This design was run with a modified .lib file in place of the original IHP SG13G2 PDK's. Gate delays, capacitances and power were changed (see the excerpt below), so these are not the results of the original IHP SG13G2. The PDK's .lef, .gds and wire RC files are unchanged.

### config.mk
export PLATFORM = ihp-sg13g2
export DESIGN_NAME = lfsr_fifo_ctrl_flat
export DESIGN_NICKNAME = d
export VERILOG_FILES = /design/src/rtl/lfsr_fifo_ctrl_pkg.sv /design/src/rtl/lfsr_fifo_ctrl_if.sv /design/src/rtl/lfsr_fifo_ctrl_bit_packer.sv /design/src/rtl/lfsr_fifo_ctrl.sv /design/src/flat_wrapper.sv
export SDC_FILE = /design/constraint.sdc
export NUM_CORES = 1
export LEC_CHECK = 0
export BUFFER_PORTS_ARGS = -buffer_cell sg13g2_buf_2
export CAP_MARGIN = 20
export CELL_PAD_IN_SITES_DETAIL_PLACEMENT = 0
export CELL_PAD_IN_SITES_GLOBAL_PLACEMENT = 1
export CORE_ASPECT_RATIO = 1.25
export CORE_MARGIN = 25
export CORE_UTILIZATION = 44
export CTS_CLUSTER_SIZE = 7
export DETAILED_ROUTE_END_ITERATION = 7
export GPL_ROUTABILITY_DRIVEN = 1
export GPL_TIMING_DRIVEN = 0
export LIB_FILES = /design/modified/sg13g2_stdcell_typ_1p20V_25C.lib
export PLACE_DENSITY = 0.81
export SLEW_MARGIN = 10
export SYNTH_ARGS = -nofsm -noshare
export SYNTH_HDL_FRONTEND = slang
export SYNTH_HIERARCHICAL = 1
export SYNTH_SLANG_ARGS = --single-unit
### constraint.sdc
create_clock -name clk -period 2.2 [get_ports clk]
set_input_delay 0.11 -clock clk [delete_from_list [all_inputs] [get_ports clk]]
set_output_delay 0.11 -clock clk [all_outputs]
set_load 0.01 [all_outputs]
### src/rtl/lfsr_fifo_ctrl_pkg.sv
// lfsr_fifo_ctrl_pkg: shared state encoding and default geometry for the LFSR-to-FIFO packer
package lfsr_fifo_ctrl_pkg;
  typedef enum logic [1:0] {IDLE, FILL, PUSH, DONE} state_t;
  localparam int DEF_BITS = 1;
  localparam int DEF_WIDTH = 8;
  localparam int DEF_COUNT_WIDTH = 8;
  localparam int BITS_PER_WORD = DEF_WIDTH / DEF_BITS;
  function automatic int bits_per_word(input int w, input int b);
    return w / b;
  endfunction
endpackage

### src/rtl/lfsr_fifo_ctrl_if.sv
// lfsr_fifo_ctrl_if: request/status, LFSR and FIFO push-side signals of the controller
interface lfsr_fifo_ctrl_if #(
  parameter int LFSR_OUTPUT_BITS_PER_CLOCK = 1,
  parameter int FIFO_WIDTH = 8,
  parameter int COUNT_WIDTH = 8
);
  logic start;
  logic [COUNT_WIDTH-1:0] word_count;
  logic abort;
  logic busy;
  logic done;
  logic [COUNT_WIDTH-1:0] words_pushed;
  logic lfsr_enable;
  logic [LFSR_OUTPUT_BITS_PER_CLOCK-1:0] lfsr_out;
  logic lfsr_valid;
  logic fifo_push;
  logic [FIFO_WIDTH-1:0] fifo_data_in;
  logic fifo_full;
  modport master (
    output start, word_count, abort, lfsr_out, lfsr_valid, fifo_full,
    input busy, done, words_pushed, lfsr_enable, fifo_push, fifo_data_in
  );
  modport slave (
    input start, word_count, abort, lfsr_out, lfsr_valid, fifo_full,
    output busy, done, words_pushed, lfsr_enable, fifo_push, fifo_data_in
  );
endinterface

### src/rtl/lfsr_fifo_ctrl_bit_packer.sv
// bit_packer: shifts B-bit LFSR chunks into a W-bit word, oldest bits landing in the MSBs
module bit_packer
  import lfsr_fifo_ctrl_pkg::*;
#(
  parameter int B = DEF_BITS,
  parameter int W = DEF_WIDTH
) (
  input  logic         clk,
  input  logic         reset_n,
  input  logic         shift_en,
  input  logic         clear,
  input  logic [B-1:0] bits_in,
  output logic [W-1:0] word_out,
  output logic         word_ready
);
  localparam int CNTW = $clog2(W + 1);
  logic [W-1:0] shreg_q, shreg_d;
  logic [CNTW-1:0] cnt_q, cnt_d;
  assign word_ready = shift_en && (cnt_q == CNTW'(W - B));
  assign word_out = shreg_q;
  always_comb begin
    shreg_d = clear ? '0 : shift_en ? (W'(shreg_q << B) | W'(bits_in)) : shreg_q;
    cnt_d = clear ? '0 : shift_en ? cnt_q + CNTW'(B) : cnt_q;
  end
  always_ff @(posedge clk) begin
    if (!reset_n) begin
      shreg_q <= '0;
      cnt_q <= '0;
    end else begin
      shreg_q <= shreg_d;
      cnt_q <= cnt_d;
    end
  end
endmodule

### src/rtl/lfsr_fifo_ctrl.sv
// lfsr_fifo_ctrl: gates the LFSR, packs its output into FIFO words and pushes N words per request
module lfsr_fifo_ctrl
  import lfsr_fifo_ctrl_pkg::*;
#(
  parameter int LFSR_OUTPUT_BITS_PER_CLOCK = DEF_BITS,
  parameter int FIFO_WIDTH = DEF_WIDTH,
  parameter int COUNT_WIDTH = DEF_COUNT_WIDTH
) (
  input logic clk,
  input logic reset_n,
  lfsr_fifo_ctrl_if.slave bus
);
  localparam int CW = COUNT_WIDTH;
  if (FIFO_WIDTH % LFSR_OUTPUT_BITS_PER_CLOCK != 0 ||
      bits_per_word(FIFO_WIDTH, LFSR_OUTPUT_BITS_PER_CLOCK) < 1) begin : g_bad_ratio
    $error("FIFO_WIDTH must be a multiple of LFSR_OUTPUT_BITS_PER_CLOCK");
  end
  state_t state_q, state_d;
  logic [CW-1:0] target_q, target_d, words_q, words_d;
  logic push, shift_en, clear, word_ready;
  assign push = state_q == PUSH && !bus.fifo_full && !bus.abort && reset_n;
  assign shift_en = state_q == FILL && bus.lfsr_valid && !bus.abort;
  assign clear = (state_q == IDLE && bus.start) || push;
  bit_packer #(.B(LFSR_OUTPUT_BITS_PER_CLOCK), .W(FIFO_WIDTH)) u_packer (
    .clk(clk),
    .reset_n(reset_n),
    .shift_en(shift_en),
    .clear(clear),
    .bits_in(bus.lfsr_out),
    .word_out(bus.fifo_data_in),
    .word_ready(word_ready)
  );
  always_comb begin
    state_d = state_q;
    target_d = target_q;
    words_d = words_q;
    case (state_q)
      IDLE: begin
        if (bus.start) begin
          words_d = '0;
          target_d = bus.word_count == '0 ? target_q : bus.word_count;
          state_d = bus.word_count == '0 ? DONE : FILL;
        end
      end
      FILL: state_d = bus.abort ? IDLE : word_ready ? PUSH : FILL;
      PUSH: begin
        words_d = words_q + CW'(push);
        state_d = bus.abort ? IDLE : !push ? PUSH : (words_q + CW'(1) == target_q) ? DONE : FILL;
      end
      default: state_d = IDLE;
    endcase
  end
  always_ff @(posedge clk) begin
    if (!reset_n) begin
      state_q <= IDLE;
      target_q <= '0;
      words_q <= '0;
    end else begin
      state_q <= state_d;
      target_q <= target_d;
      words_q <= words_d;
    end
  end
  assign bus.busy = state_q == FILL || state_q == PUSH;
  assign bus.done = state_q == DONE;
  assign bus.lfsr_enable = state_q == FILL;
  assign bus.fifo_push = push;
  assign bus.words_pushed = words_q;
endmodule

### src/flat_wrapper.sv
// flat-port wrapper written by rule: the top's interface ports become plain ports
module lfsr_fifo_ctrl_flat import lfsr_fifo_ctrl_pkg::*;
#(
  parameter int LFSR_OUTPUT_BITS_PER_CLOCK = DEF_BITS,
  parameter int FIFO_WIDTH = DEF_WIDTH,
  parameter int COUNT_WIDTH = DEF_COUNT_WIDTH
)
  (clk, reset_n, bus_start, bus_word_count, bus_abort, bus_lfsr_out, bus_lfsr_valid, bus_fifo_full, bus_busy, bus_done, bus_words_pushed, bus_lfsr_enable, bus_fifo_push, bus_fifo_data_in);
  lfsr_fifo_ctrl_if #(.LFSR_OUTPUT_BITS_PER_CLOCK(LFSR_OUTPUT_BITS_PER_CLOCK), .FIFO_WIDTH(FIFO_WIDTH), .COUNT_WIDTH(COUNT_WIDTH)) bus_i ();
  input logic clk;
  input logic reset_n;
  input wire logic [$bits(bus_i.start)-1:0] bus_start;
  input wire logic [$bits(bus_i.word_count)-1:0] bus_word_count;
  input wire logic [$bits(bus_i.abort)-1:0] bus_abort;
  input wire logic [$bits(bus_i.lfsr_out)-1:0] bus_lfsr_out;
  input wire logic [$bits(bus_i.lfsr_valid)-1:0] bus_lfsr_valid;
  input wire logic [$bits(bus_i.fifo_full)-1:0] bus_fifo_full;
  output wire logic [$bits(bus_i.busy)-1:0] bus_busy;
  output wire logic [$bits(bus_i.done)-1:0] bus_done;
  output wire logic [$bits(bus_i.words_pushed)-1:0] bus_words_pushed;
  output wire logic [$bits(bus_i.lfsr_enable)-1:0] bus_lfsr_enable;
  output wire logic [$bits(bus_i.fifo_push)-1:0] bus_fifo_push;
  output wire logic [$bits(bus_i.fifo_data_in)-1:0] bus_fifo_data_in;
  assign bus_i.start = bus_start;
  assign bus_i.word_count = bus_word_count;
  assign bus_i.abort = bus_abort;
  assign bus_i.lfsr_out = bus_lfsr_out;
  assign bus_i.lfsr_valid = bus_lfsr_valid;
  assign bus_i.fifo_full = bus_fifo_full;
  assign bus_busy = bus_i.busy;
  assign bus_done = bus_i.done;
  assign bus_words_pushed = bus_i.words_pushed;
  assign bus_lfsr_enable = bus_i.lfsr_enable;
  assign bus_fifo_push = bus_i.fifo_push;
  assign bus_fifo_data_in = bus_i.fifo_data_in;
  lfsr_fifo_ctrl #(.LFSR_OUTPUT_BITS_PER_CLOCK(LFSR_OUTPUT_BITS_PER_CLOCK), .FIFO_WIDTH(FIFO_WIDTH), .COUNT_WIDTH(COUNT_WIDTH)) u_core (.clk(clk), .reset_n(reset_n), .bus(bus_i));
endmodule
### ihp-sg13g2_excerpts/config.mk
# From ihp-sg13g2/config.mk (excerpt)
# A value set with ?= is a default, which the design's own settings replace.
export DONT_USE_CELLS += \
sg13g2_lgcp_1 \
sg13g2_sighold \
sg13g2_slgcp_1 \
sg13g2_dfrbp_2
export CORE_MARGIN ?= 17.5
export PLACE_DENSITY ?= 0.65
export MIN_ROUTING_LAYER    ?= Metal2
export MAX_ROUTING_LAYER    ?= Metal5
### ihp-sg13g2_excerpts/tech.lef
# From ihp-sg13g2/lef/sg13g2_tech.lef (excerpt)
LAYER Metal1
  TYPE ROUTING ;
  DIRECTION HORIZONTAL ;
  PITCH 0.42 ;
  WIDTH 0.16 ;
END Metal1
LAYER Metal2
  TYPE ROUTING ;
  DIRECTION VERTICAL ;
  PITCH 0.48 ;
  WIDTH 0.20 ;
END Metal2
LAYER Metal3
  TYPE ROUTING ;
  DIRECTION HORIZONTAL ;
  PITCH 0.42 ;
  WIDTH 0.20 ;
END Metal3
LAYER Metal4
  TYPE ROUTING ;
  DIRECTION VERTICAL ;
  PITCH 0.48 ;
  WIDTH 0.20 ;
END Metal4
LAYER Metal5
  TYPE ROUTING ;
  DIRECTION HORIZONTAL ;
  PITCH 0.42 ;
  WIDTH 0.20 ;
END Metal5
# From ihp-sg13g2/lef/sg13g2_stdcell.lef (excerpt)
SITE CoreSite
  CLASS CORE ;
  SIZE 0.48 BY 3.78 ;
END CoreSite
### ihp-sg13g2_excerpts/setRC.tcl
# From ihp-sg13g2/setRC.tcl (excerpt)
# Resistance in kohm and capacitance in pF, per um of wire. Final timing uses extracted values instead.
set_layer_rc -layer Metal2 -resistance 2.53519E-03 -capacitance 1.69121E-04
set_layer_rc -layer Metal3 -resistance 1.54329E-03 -capacitance 1.82832E-04
set_layer_rc -layer Metal4 -resistance 6.31424E-04 -capacitance 1.66454E-04
set_layer_rc -layer Metal5 -resistance 6.84051E-04 -capacitance 8.57431E-05
set_wire_rc -signal -resistance 2.07259E-03 -capacitance 1.73072E-04
set_wire_rc -clock -resistance 2.48603E-03 -capacitance 1.44812E-04
### ihp-sg13g2_excerpts/modified/cells.lib
/* modified .lib (not the original values) */
/* An excerpt, not the whole library; the values are the modified ones that the flow read. Cells:
   for some kinds of gate, the type with the most instances after synthesis of run 1. Some cells of
   the worst setup path after layout of run 1 are included. Delay tables are given for some arcs of
   that path, cut to the rows and columns near its slews and loads. Of an arc's conditions, only
   those that set its delay on the path are kept. Further tables are examples, with their first few
   index points only. Other cells, attributes and tables are omitted. */
/* /design/modified/sg13g2_stdcell_typ_1p20V_25C.lib (modified) */
library (sg13g2_stdcell_typ_1p20V_25C) {
  delay_model : table_lookup;
  capacitive_load_unit (1,pf);
  leakage_power_unit : "1pW";
  time_unit : "1ns";
  voltage_unit : "1V";
  nom_voltage : 1.2;
  power_lut_template (POWER_7x7ds1) {
    variable_1 : input_transition_time;
    variable_2 : total_output_net_capacitance;
  }
  lu_table_template (TIMING_DELAY_7x7ds1) {
    variable_1 : input_net_transition;
    variable_2 : total_output_net_capacitance;
  }
  power_lut_template (passive_POWER_7x1ds1) {
    variable_1 : input_transition_time;
  }
  cell (sg13g2_a21oi_1) {
    area : 9.072;
    cell_leakage_power : 48.0803;
    pin (Y) {
      direction : "output";
      function : "!((A1*A2)+B1)";
      internal_power () {
        related_pin : "B1";
        rise_power (POWER_7x7ds1) {
          index_1 ("0.0186, 0.0966, 0.174");
          index_2 ("0.001, 0.0234, 0.039");
          values ( \
            "0.00185202, 0.00222153, 0.00218744", \
            "0.00180293, 0.00201601, 0.00205567", \
            "0.0019301, 0.00195279, 0.00200193" \
          );
        }
      }
    }
    pin (A1) {
      direction : "input";
      capacitance : 0.00268239;
    }
    pin (A2) {
      direction : "input";
      capacitance : 0.00271405;
    }
    pin (B1) {
      direction : "input";
      capacitance : 0.00256168;
    }
  }
  cell (sg13g2_a21oi_2) {
    area : 14.5152;
    pin (Y) {
      direction : "output";
      function : "!((A1*A2)+B1)";
      timing () {
        related_pin : "A2";
        timing_sense : negative_unate;
        timing_type : combinational;
        cell_rise (TIMING_DELAY_7x7ds1) {
          index_1 ("0.0186, 0.0966");
          index_2 ("0.001, 0.0468");
          values ( \
            "0.0566049, 0.206153", \
            "0.0871889, 0.24293" \
          );
        }
      }
    }
    pin (A1) {
      direction : "input";
      capacitance : 0.00517361;
    }
    pin (A2) {
      direction : "input";
      capacitance : 0.00541145;
    }
    pin (B1) {
      direction : "input";
      capacitance : 0.0050197;
    }
  }
  cell (sg13g2_and2_1) {
    area : 9.072;
    cell_leakage_power : 60.5484;
    pin (X) {
      direction : "output";
      function : "(A*B)";
      timing () {
        related_pin : "A";
        timing_sense : positive_unate;
        timing_type : combinational;
        cell_rise (TIMING_DELAY_7x7ds1) {
          index_1 ("0.0186, 0.0966");
          index_2 ("0.001, 0.0234");
          values ( \
            "0.0749162, 0.152643", \
            "0.111291, 0.190117" \
          );
        }
      }
    }
    pin (A) {
      direction : "input";
      capacitance : 0.00185607;
    }
    pin (B) {
      direction : "input";
      capacitance : 0.00185137;
    }
  }
  cell (sg13g2_buf_1) {
    area : 7.2576;
    pin (X) {
      direction : "output";
      function : "A";
      timing () {
        related_pin : "A";
        timing_sense : positive_unate;
        timing_type : combinational;
        cell_rise (TIMING_DELAY_7x7ds1) {
          index_1 ("0.0186, 0.0966, 0.174");
          index_2 ("0.001, 0.0234, 0.039");
          values ( \
            "0.0904556, 0.209873, 0.289182", \
            "0.151013, 0.271595, 0.351032", \
            "0.188894, 0.310818, 0.390104" \
          );
        }
      }
    }
    pin (A) {
      direction : "input";
      capacitance : 0.00224076;
    }
  }
  cell (sg13g2_buf_2) {
    area : 9.072;
    cell_leakage_power : 67.1716;
    pin (X) {
      direction : "output";
      function : "A";
    }
    pin (A) {
      direction : "input";
      capacitance : 0.00259307;
    }
  }
  cell (sg13g2_dfrbpq_1) {
    area : 48.9888;
    cell_leakage_power : 229.732;
    pin (Q) {
      direction : "output";
      function : "IQ";
      timing () {
        related_pin : "CLK";
        timing_sense : non_unate;
        timing_type : rising_edge;
        cell_rise (TIMING_DELAY_7x7ds1) {
          index_1 ("0.0186, 0.0966");
          index_2 ("0.001, 0.0234");
          values ( \
            "0.190701, 0.270298", \
            "0.236537, 0.316836" \
          );
        }
      }
    }
    pin (CLK) {
      direction : "input";
      capacitance : 0.00210496;
      internal_power () {
        rise_power (passive_POWER_7x1ds1) {
          index_1 ("0.0186, 0.0966");
          values ( \
            "0.00684902, 0.00660951" \
          );
        }
      }
    }
    pin (D) {
      direction : "input";
      capacitance : 0.00107891;
    }
    pin (RESET_B) {
      direction : "input";
      capacitance : 0.00386586;
    }
    ff (IQ,IQN) {
      clear : "RESET_B'";
      clocked_on : "CLK";
      next_state : "D";
    }
  }
  cell (sg13g2_inv_1) {
    area : 5.4432;
    cell_leakage_power : 21.4211;
    pin (Y) {
      direction : "output";
      function : "!(A)";
      timing () {
        related_pin : "A";
        timing_sense : negative_unate;
        timing_type : combinational;
        cell_rise (TIMING_DELAY_7x7ds1) {
          index_1 ("0.0186, 0.0966, 0.174");
          index_2 ("0.001, 0.0234");
          values ( \
            "0.0273511, 0.112913", \
            "0.0529784, 0.169414", \
            "0.0657809, 0.21417" \
          );
        }
      }
    }
    pin (A) {
      direction : "input";
      capacitance : 0.00263805;
    }
  }
  cell (sg13g2_mux2_1) {
    area : 18.144;
    pin (X) {
      direction : "output";
      function : "(!S*A0)+(S*A1)";
      timing () {
        related_pin : "S";
        timing_sense : positive_unate;
        timing_type : combinational;
        when : "(!A0 * A1)";
        cell_fall (TIMING_DELAY_7x7ds1) {
          index_1 ("0.0966, 0.174, 0.3294");
          index_2 ("0.001, 0.0234");
          values ( \
            "0.174787, 0.258073", \
            "0.202467, 0.287448", \
            "0.24497, 0.334211" \
          );
        }
      }
    }
    pin (A0) {
      direction : "input";
      capacitance : 0.00216883;
    }
    pin (A1) {
      direction : "input";
      capacitance : 0.00225;
    }
    pin (S) {
      direction : "input";
      capacitance : 0.00393924;
    }
  }
  cell (sg13g2_mux2_2) {
    area : 19.9584;
    cell_leakage_power : 191.761;
    pin (X) {
      direction : "output";
      function : "(!S*A0)+(S*A1)";
    }
    pin (A0) {
      direction : "input";
      capacitance : 0.00216222;
    }
    pin (A1) {
      direction : "input";
      capacitance : 0.00224271;
    }
    pin (S) {
      direction : "input";
      capacitance : 0.0039329;
    }
  }
  cell (sg13g2_nand2_1) {
    area : 7.2576;
    cell_leakage_power : 34.9356;
    pin (Y) {
      direction : "output";
      function : "!(A*B)";
      internal_power () {
        related_pin : "B";
        rise_power (POWER_7x7ds1) {
          index_1 ("0.0186, 0.0966");
          index_2 ("0.001, 0.0234");
          values ( \
            "0.00157288, 0.00169185", \
            "0.00144987, 0.00158208" \
          );
        }
      }
    }
    pin (A) {
      direction : "input";
      capacitance : 0.00279935;
    }
    pin (B) {
      direction : "input";
      capacitance : 0.00288878;
    }
  }
  cell (sg13g2_nand3_1) {
    area : 9.072;
    pin (Y) {
      direction : "output";
      function : "!(A*B*C)";
      timing () {
        related_pin : "C";
        timing_sense : negative_unate;
        timing_type : combinational;
        cell_fall (TIMING_DELAY_7x7ds1) {
          index_1 ("0.0966, 0.174, 0.3294");
          index_2 ("0.001, 0.0234, 0.039");
          values ( \
            "0.133458, 0.360258, 0.510678", \
            "0.160821, 0.402795, 0.555196", \
            "0.198431, 0.475641, 0.636821" \
          );
        }
      }
    }
    pin (A) {
      direction : "input";
      capacitance : 0.00279338;
    }
    pin (B) {
      direction : "input";
      capacitance : 0.00291921;
    }
    pin (C) {
      direction : "input";
      capacitance : 0.00288979;
    }
  }
  cell (sg13g2_nor2_1) {
    area : 7.2576;
    cell_leakage_power : 42.291;
    pin (Y) {
      direction : "output";
      function : "!(A+B)";
    }
    pin (A) {
      direction : "input";
      capacitance : 0.0022197;
    }
    pin (B) {
      direction : "input";
      capacitance : 0.00213091;
    }
  }
  cell (sg13g2_nor2_2) {
    area : 10.8864;
    pin (Y) {
      direction : "output";
      function : "!(A+B)";
      timing () {
        related_pin : "A";
        timing_sense : negative_unate;
        timing_type : combinational;
        cell_rise (TIMING_DELAY_7x7ds1) {
          index_1 ("0.3294, 0.6408");
          index_2 ("0.001, 0.0234");
          values ( \
            "0.125871, 0.281846", \
            "0.147047, 0.360187" \
          );
        }
      }
    }
    pin (A) {
      direction : "input";
      capacitance : 0.00423642;
    }
    pin (B) {
      direction : "input";
      capacitance : 0.00409115;
    }
  }
  cell (sg13g2_o21ai_1) {
    area : 9.072;
    cell_leakage_power : 50.656;
    pin (Y) {
      direction : "output";
      function : "!((A1+A2)*B1)";
      timing () {
        related_pin : "A1";
        timing_sense : negative_unate;
        timing_type : combinational;
        cell_rise (TIMING_DELAY_7x7ds1) {
          index_1 ("0.0186, 0.0966");
          index_2 ("0.001, 0.0234, 0.039");
          values ( \
            "0.0701836, 0.234808, 0.347533", \
            "0.100116, 0.268834, 0.381856" \
          );
        }
      }
    }
    pin (A1) {
      direction : "input";
      capacitance : 0.0028321;
    }
    pin (A2) {
      direction : "input";
      capacitance : 0.0028061;
    }
    pin (B1) {
      direction : "input";
      capacitance : 0.00269609;
    }
  }
  cell (sg13g2_or4_1) {
    area : 14.5152;
    cell_leakage_power : 49.6436;
    pin (X) {
      direction : "output";
      function : "(A+B+C+D)";
      timing () {
        related_pin : "A";
        timing_sense : positive_unate;
        timing_type : combinational;
        cell_rise (TIMING_DELAY_7x7ds1) {
          index_1 ("0.0186, 0.0966, 0.174");
          index_2 ("0.001, 0.0234, 0.039");
          values ( \
            "0.083762, 0.170117, 0.224906", \
            "0.137181, 0.223346, 0.278154", \
            "0.174095, 0.261791, 0.3164" \
          );
        }
      }
    }
    pin (A) {
      direction : "input";
      capacitance : 0.00238082;
    }
    pin (B) {
      direction : "input";
      capacitance : 0.00229738;
    }
    pin (C) {
      direction : "input";
      capacitance : 0.00226724;
    }
    pin (D) {
      direction : "input";
      capacitance : 0.00219171;
    }
  }
  cell (sg13g2_tiehi) {
    area : 7.2576;
    cell_leakage_power : 23.8071;
    pin (L_HI) {
      direction : "output";
      function : "1";
    }
  }
  cell (sg13g2_xnor2_1) {
    area : 14.5152;
    cell_leakage_power : 128.546;
    pin (Y) {
      direction : "output";
      function : "!(A^B)";
      timing () {
        related_pin : "A";
        timing_sense : non_unate;
        timing_type : combinational;
        cell_rise (TIMING_DELAY_7x7ds1) {
          index_1 ("0.0186, 0.0966");
          index_2 ("0.001, 0.0234");
          values ( \
            "0.0718029, 0.246068", \
            "0.108158, 0.28853" \
          );
        }
      }
    }
    pin (A) {
      direction : "input";
      capacitance : 0.00489096;
    }
    pin (B) {
      direction : "input";
      capacitance : 0.00442683;
    }
  }
}
(results with the modified .lib)
; Word level (Yosys, flattened, before mapping)
; Cells that the tools add are included.
[word_totals]
regBits = 30
in_bits = 15
output_inout_bits = 20
wordCells = 44
[op_classes]
add_sub_neg = 3
n_eq_ne = 6
n_mux = 10
bitwise = 3
reduce_logical = 17
[op_table]
columns = operator, n
row1 = 8-bit case mux with 2 select lines, 1
row2 = 2-bit 2-to-1 mux, 7
row3 = 8-bit by 1-bit adder with 8-bit output, 1
row4 = 8-bit by 1-bit adder with 8-bit output (second input constant), 1
row5 = 8-bit equality test, 1
row6 = 8-bit logical NOT, 1
row7 = 8-bit 2-to-1 mux, 1
row8 = 8-bit by 1-bit OR with 8-bit output, 1
row9 = 1-bit logical AND, 7
row10 = 2-bit case mux with 3 select lines, 1
row11 = 4-bit by 1-bit adder with 4-bit output (second input constant), 1
row12 = 2-bit equality test (second input constant), 2
row13 = 4-bit by 3-bit equality test with 1-bit output (second input constant), 1
row14 = 3-bit AND reduction, 1
row15 = 2-bit by 1-bit equality test with 1-bit output (second input constant), 1
row16 = 1-bit logical NOT, 2
row17 = 2-bit logical NOT, 1
row18 = 1-bit logical OR, 2
row19 = 2-bit != test (second input constant), 1
row20 = 1-bit NOT, 2
row21 = 2-bit AND reduction, 1
row22 = 2-bit nonzero test, 1
row23 = 2-bit OR reduction, 1

; Logic depth before layout (Yosys ltp)
; Gate-level depths: netlist of run 1.
[logic_depth]
depth_word = 7
ltp_mapped = 10
mapped_depth_nobuf = 9

; Hierarchy
; The synthesis of run 1 kept the hierarchy.
[modules_own_cells]
columns = module, n_inst, cells_each, area_per_inst_um2, seq_area_each_um2
row1 = lfsr_fifo_ctrl, 1, 149, 2128.2, 881.8
row2 = bit_packer, 1, 53, 974.3, 587.9

; Worst setup path before layout of run 1
; No wires, ideal clock.
[synth_path]
path_kind = register -> register
start = register u_core.state_q[1]
end = register u_core.state_q[1]
setup_time_ps = 156
arrival_time_ps = 1565
required_ps = 2044
setup_slack_ps = 480
stages_incl_launch_ff = 11
n_path_buf = 1
synth_period_minus_slack_ps = 1720
path_cell_list = dfrbpq_1 > inv_1 > nand2_1 > nor3_1 > buf_8 > nand4_1 > nor2_1 > a22oi_1 > nor2_1 > o21ai_1 > o21ai_1
[synth_between]
elab_chain_len = 7
elab_cells_between_ends = 15
cone_classes = 3 x eq/ne / 5 x mux / 7 x reduce/logical
[synth_lines]
columns = element, line
row1 = start: declaration, lfsr_fifo_ctrl.sv:18  ; state_t state_q, state_d;
row2 = start signal: assignment, lfsr_fifo_ctrl.sv:59  ; state_q <= state_d;
row3 = 2-bit by 1-bit equality test with 1-bit output, lfsr_fifo_ctrl.sv:22  ; assign shift_en = state_q == FILL && bus.lfsr_valid && !bus.abort;
row4 = 1-bit logical AND (2 in a row), lfsr_fifo_ctrl.sv:22
row5 = named net u_core.shift_en, lfsr_fifo_ctrl.sv:20  ; logic push, shift_en, clear, word_ready;
row6 = 1-bit logical AND, lfsr_fifo_ctrl_bit_packer.sv:19  ; assign word_ready = shift_en && (cnt_q == CNTW'(W - B));
row7 = named net u_core.word_ready, lfsr_fifo_ctrl.sv:20
row8 = 2-bit 2-to-1 mux (2 in a row), lfsr_fifo_ctrl.sv:45  ; FILL: state_d = bus.abort ? IDLE : word_ready ? PUSH : FILL;
row9 = 2-bit case mux with 3 select lines, lfsr_fifo_ctrl.sv:37  ; case (state_q)
; The timed path passes the listed nets, and every way through them passes these cells.
; A chain may end at the register's enable or synchronous reset.

; Worst setup path after layout of run 1
[layout_path]
start = register u_core.words_q[0] (netlist: u_core/bus.words_pushed[0])
end = register u_core.words_q[7] (netlist: u_core/bus.words_pushed[7])
[layout_between]
elab_chain_len = 2
[layout_lines]
columns = element, line
row1 = start: declaration, lfsr_fifo_ctrl.sv:19  ; logic [CW-1:0] target_q, target_d, words_q, words_d;
row2 = start signal: assignment, lfsr_fifo_ctrl.sv:61  ; words_q <= words_d;
row3 = 8-bit by 1-bit adder with 8-bit output, lfsr_fifo_ctrl.sv:47  ; words_d = words_q + CW'(push);
row4 = 8-bit case mux with 2 select lines, lfsr_fifo_ctrl.sv:37
; Every way passes these cells.

; Use of the excerpt's cells after synthesis of run 1
[synth_cell_usage]
columns = cell, n, area_um2
row1 = nand2_1, 35, 254.0
row2 = dfrbpq_1, 30, 1469.7
row3 = a21oi_1, 26, 235.9
row4 = nor2_1, 14, 101.6
row5 = o21ai_1, 8, 72.6
row6 = nand3_1, 7, 63.5
row7 = inv_1, 7, 38.1
row8 = xnor2_1, 6, 87.1
row9 = and2_1, 4, 36.3
row10 = buf_2, 3, 27.2
row11 = or4_1, 2, 29.0
row12 = nor2_2, 2, 21.8
row13 = buf_1, 2, 14.5
row14 = tiehi, 2, 14.5
row15 = mux2_2, 1, 20.0
row16 = mux2_1, 1, 18.1
row17 = a21oi_2, 1, 14.5
row18 = types not in the excerpt (17), 51, 584.2
row19 = all cells, 202, 3102.5

; Slew, load and delay along the final worst setup path of run 1
; Loads are pin plus wire capacitance. Wire resistance can move a delay away from a plain table lookup.
[layout_launch]
path_kind = register -> register
launch_clock_arrival_ns = 0.4438
[layout_arcs]
columns = cell, arc, edge_in_out, wire_delay_in_ns, input_slew_ns, fanout, load_cap_pF, cell_delay_ns
row1 = dfrbpq_1, CLK->Q, rise->rise, 0.0000, 0.0639, 2, 0.0073, 0.2396
row2 = buf_1, A->X, rise->rise, 0.0001, 0.0485, 8, 0.0354, 0.2942
row3 = nand4_1, A->Y, rise->fall, 0.0007, 0.2725, 5, 0.0219, 0.5244
row4 = nor2_2, A->Y, fall->rise, 0.0004, 0.4809, 4, 0.0191, 0.2846
row5 = nand3_1, C->Y, rise->fall, 0.0003, 0.2210, 1, 0.0052, 0.2198
row6 = mux2_1, S->X, fall->fall, 0.0000, 0.1427, 1, 0.0093, 0.2224
row7 = a21oi_2, A2->Y, fall->rise, 0.0001, 0.0659, 1, 0.0058, 0.0912
[layout_capture]
arrival_time_ns = 2.3217
required_ns = 2.4932
setup_slack_ns = 0.1715

(results with the modified .lib)
==> results_dict.tcl, run 1 <==
set metrics [dict create \
    status "completed" \
    min_path_type "in -> reg" \
    cp_cell_sequence "buf_1, nand4_1, nor2_2, nand3_1, mux2_1, a21oi_2" \
    cp_max_fo 8 \
    core_region_area_um2 6750 \
    whs_ns 0.0499 \
    drt_iter0_drc 93 \
    worstPathRequired_ns 2.49 \
    nNetsFinal 314 \
    cts_sinks 30 \
    period_minus_slack_ns 2.03 \
    layout_commonest_cell "buf_2" \
    grt_max_degree 9 \
    drv_fanout 0 \
    cts.clk_slew.worst_paths_ns 0.07 \
    use_metal3_pct 7.11 \
    regArea_um2 1470 \
    path_buf_inv 1 \
    slew_headroom_pct 80.8 \
    final_area_um2 4100 \
    clock_skew_ns 0.00683 \
    synth-seq-cells 30 \
    busiest_layer "Metal2" \
    endpoint_kind "flop" \
    track_usage_pct 5.31 \
    slowest_stage "nand4_1" \
    grt_pass1_wl_um 10400 \
    die_height_um 144 \
    worstSetupPathType "reg -> reg" \
    startpoint_type "flop" \
    antenna_found_initial 0 \
    synth_area_um2 3100 \
    arrival_ns 2.32 \
    powerDensity_nw_per_um2 188 \
    grt.metal2_usage_pct 15.2 \
    io_pins 35 \
    hold_viol 0 \
    tightest_slew_ns 0.481 \
    vias_per_cell 5.55 \
    reg2reg_slack_ns 0.17 \
    vias 1660 \
    taps 0 \
    cts_made_buffers 9 \
    report.final.slew_viol_count 0 \
    pre_cts_slack_ns -0.382 \
    vdd_drop_max_v 0.00139 \
    drt_first_pass_iters 4 \
    cpLargestDelayFamily "simple AND/OR/NAND/NOR gates" \
    cap_violations 0 \
    htreeDepth 3 \
    cts_max_path_buffers 2 \
    worstRegToRegCells 6 \
    netlist_instances 202 \
    num_antenna_cells 0 \
    fmax_mhz 493 \
    hpwl_um 5000 \
    netlist-cell-type-count 34 \
    yosysWarnings 5 \
    clk_latency_ns 0.45 \
    synth_ff_type "dfrbpq_1" \
    yosysSeqAreaShare_pct 47.4 \
    numPortBuffers 34 \
    row_count 24 \
    syn2layout_area_growth_pct 32.0 \
    p_leak_nw 76.5 \
    die_x_um 125 \
    drcViolationCount 0 \
    fill_cells 382 \
    r2r_end "u_core/bus.words_pushed[7]" \
    cts_root_buf "buf_4" \
    hold_end "u_core/u_packer/cnt_q[3]" \
    min_period_over_period_pct 92.2 \
    r2r_start "u_core/bus.words_pushed[0]" \
    multi_input_area_um2 1500 \
    hold_path_depth 3 \
    cts_tree "done" \
    place_area_um2 3690 \
    synth_top_cells_by_area "dfrbpq_1 47%, nand2_1 8.2%, a21oi_1 7.6%, nor2_1 3.3%, nand2b_1 3.2%" \
    cp_num_cells 6 \
    setup_viol 0 \
    avgSynthCellArea_um2 15.4 \
    grt_pass1_vias 1629 \
    routedWlPerCell_um 22.1 \
    postLayoutSetupSlackWorst_ns 0.171 \
    drt-total-wl_um 6610 \
    crit_path_max_incr_delay_ns 0.52 \
    grtUsagemetal4_pct 0.0534 \
    hold_start "reset_n" \
    layout_common_cells "37 x buf_2, 34 x nand2_1, 30 x tiehi, 28 x dfrbpq_1, 26 x a21oi_1" \
    die-area_um2 18000 \
    synth_top_area_cell "dfrbpq_1" \
    final_antenna_net_count 0 \
    synth_top_area_share_pct 47.4 \
    start_util_pct 46.0 \
    drive_gt1_share_pct 21.4 \
    gp_congestion 0.488 \
    grt_overflow 0 \
]
## cell type report
| class | count | share of cell area, % |
|---|---|---|
| multi-input combinational | 155 | 36.7 |
| sequential | 30 | 36.0 |
| timing repair buffer | 58 | 15.2 |
| tie | 30 | 5.32 |
| buffer | 7 | 2.17 |
| inverter | 8 | 1.11 |
| clock buffer | 11 | 3.54 |
## power breakdown
| part | internal [W] | switching [W] | total [W] |
|---|---|---|---|
| combinational | 0.0000304 | 0.0000383 | 0.0000687 |
| sequential | 0.000461 | 0.00000578 | 0.000467 |
| clock | 0.000119 | 0.000118 | 0.000236 |
## worst max path at each step
stage / startpoint / to
after floorplan: u_core/state_q[1] / u_core/state_q[1]
after global placement: reset_n / u_core/u_packer/word_out[0]
after detailed placement: reset_n / u_core/u_packer/word_out[0]
after CTS: u_core/state_q[1] / u_core/state_q[1]
after global routing: u_core/bus.words_pushed[0] / u_core/bus.words_pushed[7]
final: u_core/bus.words_pushed[0] / u_core/bus.words_pushed[7]
## per-stage QoR
step	TNS, ns	util, %	power [W]	cells
after global placement	0	53.5	0.000530	264
after global routing	-0.0224	60.7	0.000813	299
after floorplan	0	-	0.000507	230
after detailed placement	-3.41	54.6	0.000533	274
final	0	60.7	0.000772	299
after CTS	-0.00423	59.7	0.000776	296
## tightest hold or removal path, stage by stage
cell and delay (ns):
buf_2 0.14, nand2b_1 0.14, nor2_2 0.08
## synth_stat cells (all sizes together) (3+ instances only)
library cell,instances
nand2,36
dfrbpq,30
a21oi,27
nor2,16
nand2b,11
inv,8
o21ai,8
buf,7
nand3,7
xnor2,6
nand3b,5
nor2b,5
nor3,5
xor2,5
and2,4
nand4,3
## logic make-up (layout without fill, tap and decap cells)
kind of cell | Yosys count | in the layout | share of synthesized area (%)
XOR/XNOR | 11 | 11 | 5.15
buffers and inverters | 15 | 84 | 4.33
flip-flops | 30 | 30 | 47.4
AO/OA/AOI/OAI | 40 | 40 | 12.5
multiplexers | 2 | 2 | 1.23
AND/OR/NAND/NOR | 102 | 102 | 29.0
other | 2 | 30 | 0.468
## repair_timing
item | 4_1_cts | 5_1_grt
hold buffers | 11 | 1
setup buffers | 0 | 2
pin swaps | 1 | 3
cloned | 0 | 0
resized for setup | 4 | 8
endpoints found under the hold margin | 11 | 1
endpoints found under the setup margin | 11 | 11
## flip-flops by register name, indices dropped and copies added (netlist names)
| name | count |
|---|---|
| u_core/state_q | 2 |
| u_core/target_q | 8 |
| u_core/u_packer/word_out | 8 |
| u_core/u_packer/cnt_q | 4 |
| u_core/bus.words_pushed | 8 |
## metal layers
layer | wire [µm] | vias to the layer above
Metal5 | 0 | -
Metal4 | 213 | 0
Metal3 | 2590 | 39
Metal2 | 3810 | 750
Metal1 | - | 871
(Power assumes the default switching activity.)
==> run 2: changes to the inputs <==
--- a/config.mk
+++ b/config.mk
@@ -18,6 +18,7 @@
 export GPL_TIMING_DRIVEN = 0
 export LIB_FILES = /design/modified/sg13g2_stdcell_typ_1p20V_25C.lib
 export PLACE_DENSITY = 0.81
+export REMOVE_ABC_BUFFERS = 1
 export SLEW_MARGIN = 10
 export SYNTH_ARGS = -nofsm -noshare
 export SYNTH_HDL_FRONTEND = slang
(results with the modified .lib)
==> run 2 against run 1 <==
Core utilization shrank 1.7 points. Combinational power shrank 6.6%. Largest power group unchanged. Setup slack gained 0.0052 ns. Critical path type unchanged. Maximum frequency grew 0.26%. Worst hold slack got worse by 0.031 ns.
==> results_dict.tcl, run 2 (synthesis gave the netlist of run 1 again) <==
set metrics [dict create \
    syn2layout_area_growth_pct 28.2 \
    setup_viol 0 \
    drt_first_pass_iters 4 \
    pwr-share-comb_pct 8.3 \
    hold_start "reset_n" \
    r2r_start "u_core/state_q[1]" \
    vias_per_cell 5.25 \
    io_pins 35 \
    start_util_pct 46.0 \
    clock_skew_ns 0.0101 \
    cts_root_buf "buf_4" \
    cts_made_buffers 9 \
    routedWlPerCell_um 21.2 \
    antenna_found_initial 0 \
    drive_gt1_share_pct 19.3 \
    cp_max_fo 8 \
    startpoint_type "flop" \
    hold_path_depth 3 \
    core_region_area_um2 6750 \
    pwr-share-seq_pct 60.4 \
    p_int_w 0.000607 \
    cap_violations 0 \
    reg2reg_slack_ns 0.18 \
    nNetsFinal 310 \
    hold_viol 0 \
    metal4WireLength_um 96 \
    hold_end "u_core/bus.words_pushed[7]" \
    die_x_um 125 \
    p_leak_nw 78.4 \
    layout_commonest_cell "buf_2" \
    switching_share_pct 21.4 \
    post-place-cells 270 \
    vias 1549 \
    hpwl_um 4730 \
    worstRegToRegCells 11 \
    p_switching_w 0.000165 \
    cts_max_path_buffers 2 \
    vdd_drop_max_v 0.00167 \
    fmax_mhz 494 \
    fin_cells 295 \
    fin_util_pct 58.9 \
    die_height_um 144 \
    grt_pass1_vias 1537 \
    layout_common_cells "39 x buf_2, 35 x nand2_1, 30 x dfrbpq_1, 30 x tiehi, 26 x a21oi_1" \
    endpoint_kind "flop" \
    track_usage_pct 5.12 \
    fill_cells 391 \
    grt_setup_unrepaired "true" \
    grt_overflow 0 \
    drcViolationCount 0 \
    min_path_type "in -> reg" \
    arrival_ns 2.32 \
    cts.clk_slew.worst_paths_ns 0.07 \
    die-area_um2 18000 \
    period_minus_slack_ns 2.02 \
    grt_pass1_wl_um 9830 \
    htreeDepth 3 \
    wl_metal2_um 3670 \
    r2r_end "u_core/state_q[1]" \
    grt_max_degree 9 \
    gp_congestion 0.488 \
    slew_headroom_pct 86.9 \
    row_count 24 \
    wl_metal3_um 2470 \
    cts_tree "done" \
    taps 0 \
    status "completed" \
    tightest_slew_ns 0.328 \
    drt_iter0_drc 56 \
    numPortBuffers 34 \
    worstSetupPathType "reg -> reg" \
    drv_fanout 0 \
    cts_sinks 30 \
    powerDensity_nw_per_um2 194 \
    drt-total-wl_um 6240 \
    final_antenna_net_count 0 \
    p_total_w 0.000772 \
    clock_power_share_pct 31.3 \
    report.final.slew_viol_count 0 \
    min_period_over_period_pct 92.0 \
    num_antenna_cells 0 \
    worstPathRequired_ns 2.50 \
    clk_latency_ns 0.45 \
]
-- run 2: cell types whose count changed in the layout (fill, tap and decap cells not counted), moves of 2 or more --
cell	delta
dlygate4sd3_1	-2
buf_8	-3
dfrbpq_2	-2
dfrbpq_1	+2
buf_2	+2
-- run 2: area by class of cell --
class,count,area (µm²),area share (%)
repair buffers,61,611,15.4
flip-flops and latches,30,1470,37.0
clock buffers,11,145,3.65
tie cells,30,218,5.47
multi-input cells,155,1490,37.4
inverters,8,45.4,1.14
-- run 2: worst max-delay path by stage --
stage / slack [ns] / from / end
floorplan: -0.11 / u_core/state_q[1] / u_core/state_q[1]
global placement: -0.78 / u_core/state_q[1] / u_core/state_q[1]
detailed placement: -0.49 / reset_n / u_core/u_packer/word_out[5]
CTS: 0.02 / u_core/state_q[1] / u_core/state_q[1]
global route: -0.08 / u_core/state_q[1] / u_core/state_q[1]
finish: 0.18 / u_core/state_q[1] / u_core/state_q[1]
-- run 2: power by group through the flow --
stage,Sequential (W),Clock [W],Combinational [W]
final,0.000466,0.000242,0.0000642
after global routing,0.000466,0.000281,0.0000728
after CTS,0.000466,0.000250,0.0000627
after detailed placement,0.000475,0,0.0000533
after global placement,0.000475,0,0.0000508
after floorplan,0.000474,0,0.0000309
-- run 2: worst max-delay path, cell delays in order (launching register included) --
cell	delay, ns
dfrbpq_1	0.29
inv_1	0.09
nand2_1	0.15
nor3_1	0.16
buf_2	0.21
buf_2	0.22
nand4_1	0.24
nor2_1	0.18
a22oi_1	0.09
nor2_1	0.11
o21ai_1	0.09
o21ai_1	0.04
-- run 2: timing repair --
action / in CTS / in global routing
endpoints found under the hold margin: 10 / 0
pin swaps: 0 / 2
setup buffers: 0 / 4
hold buffers: 10 / 0
endpoints found under the setup margin: 10 / 16
gates resized for setup: 4 / 3
-- run 2: per-stage QoR --
step / setup WS (ns) / hold slack (ns) / TNS [ns] / instance area, µm²
2_1_floorplan: -0.110 / 0.219 / -0.178 / 3220
3_3_place_gp: -0.779 / 0.380 / -6.17 / 3530
3_5_place_dp: -0.486 / 0.380 / -5.20 / 3620
4_1_cts: 0.0196 / 0.00787 / 0 / 3940
5_1_grt: -0.0775 / 0.00596 / -0.0775 / 3980
6_report: 0.177 / 0.0192 / 0 / 3980
-- run 2: metal layers --
layer,track usage [%],up-vias,share of wire [%]
Metal1,-,867,-
Metal2,14.6,672,59
Metal5,0,-,0
Metal3,6.93,10,40
Metal4,0,0,1.5
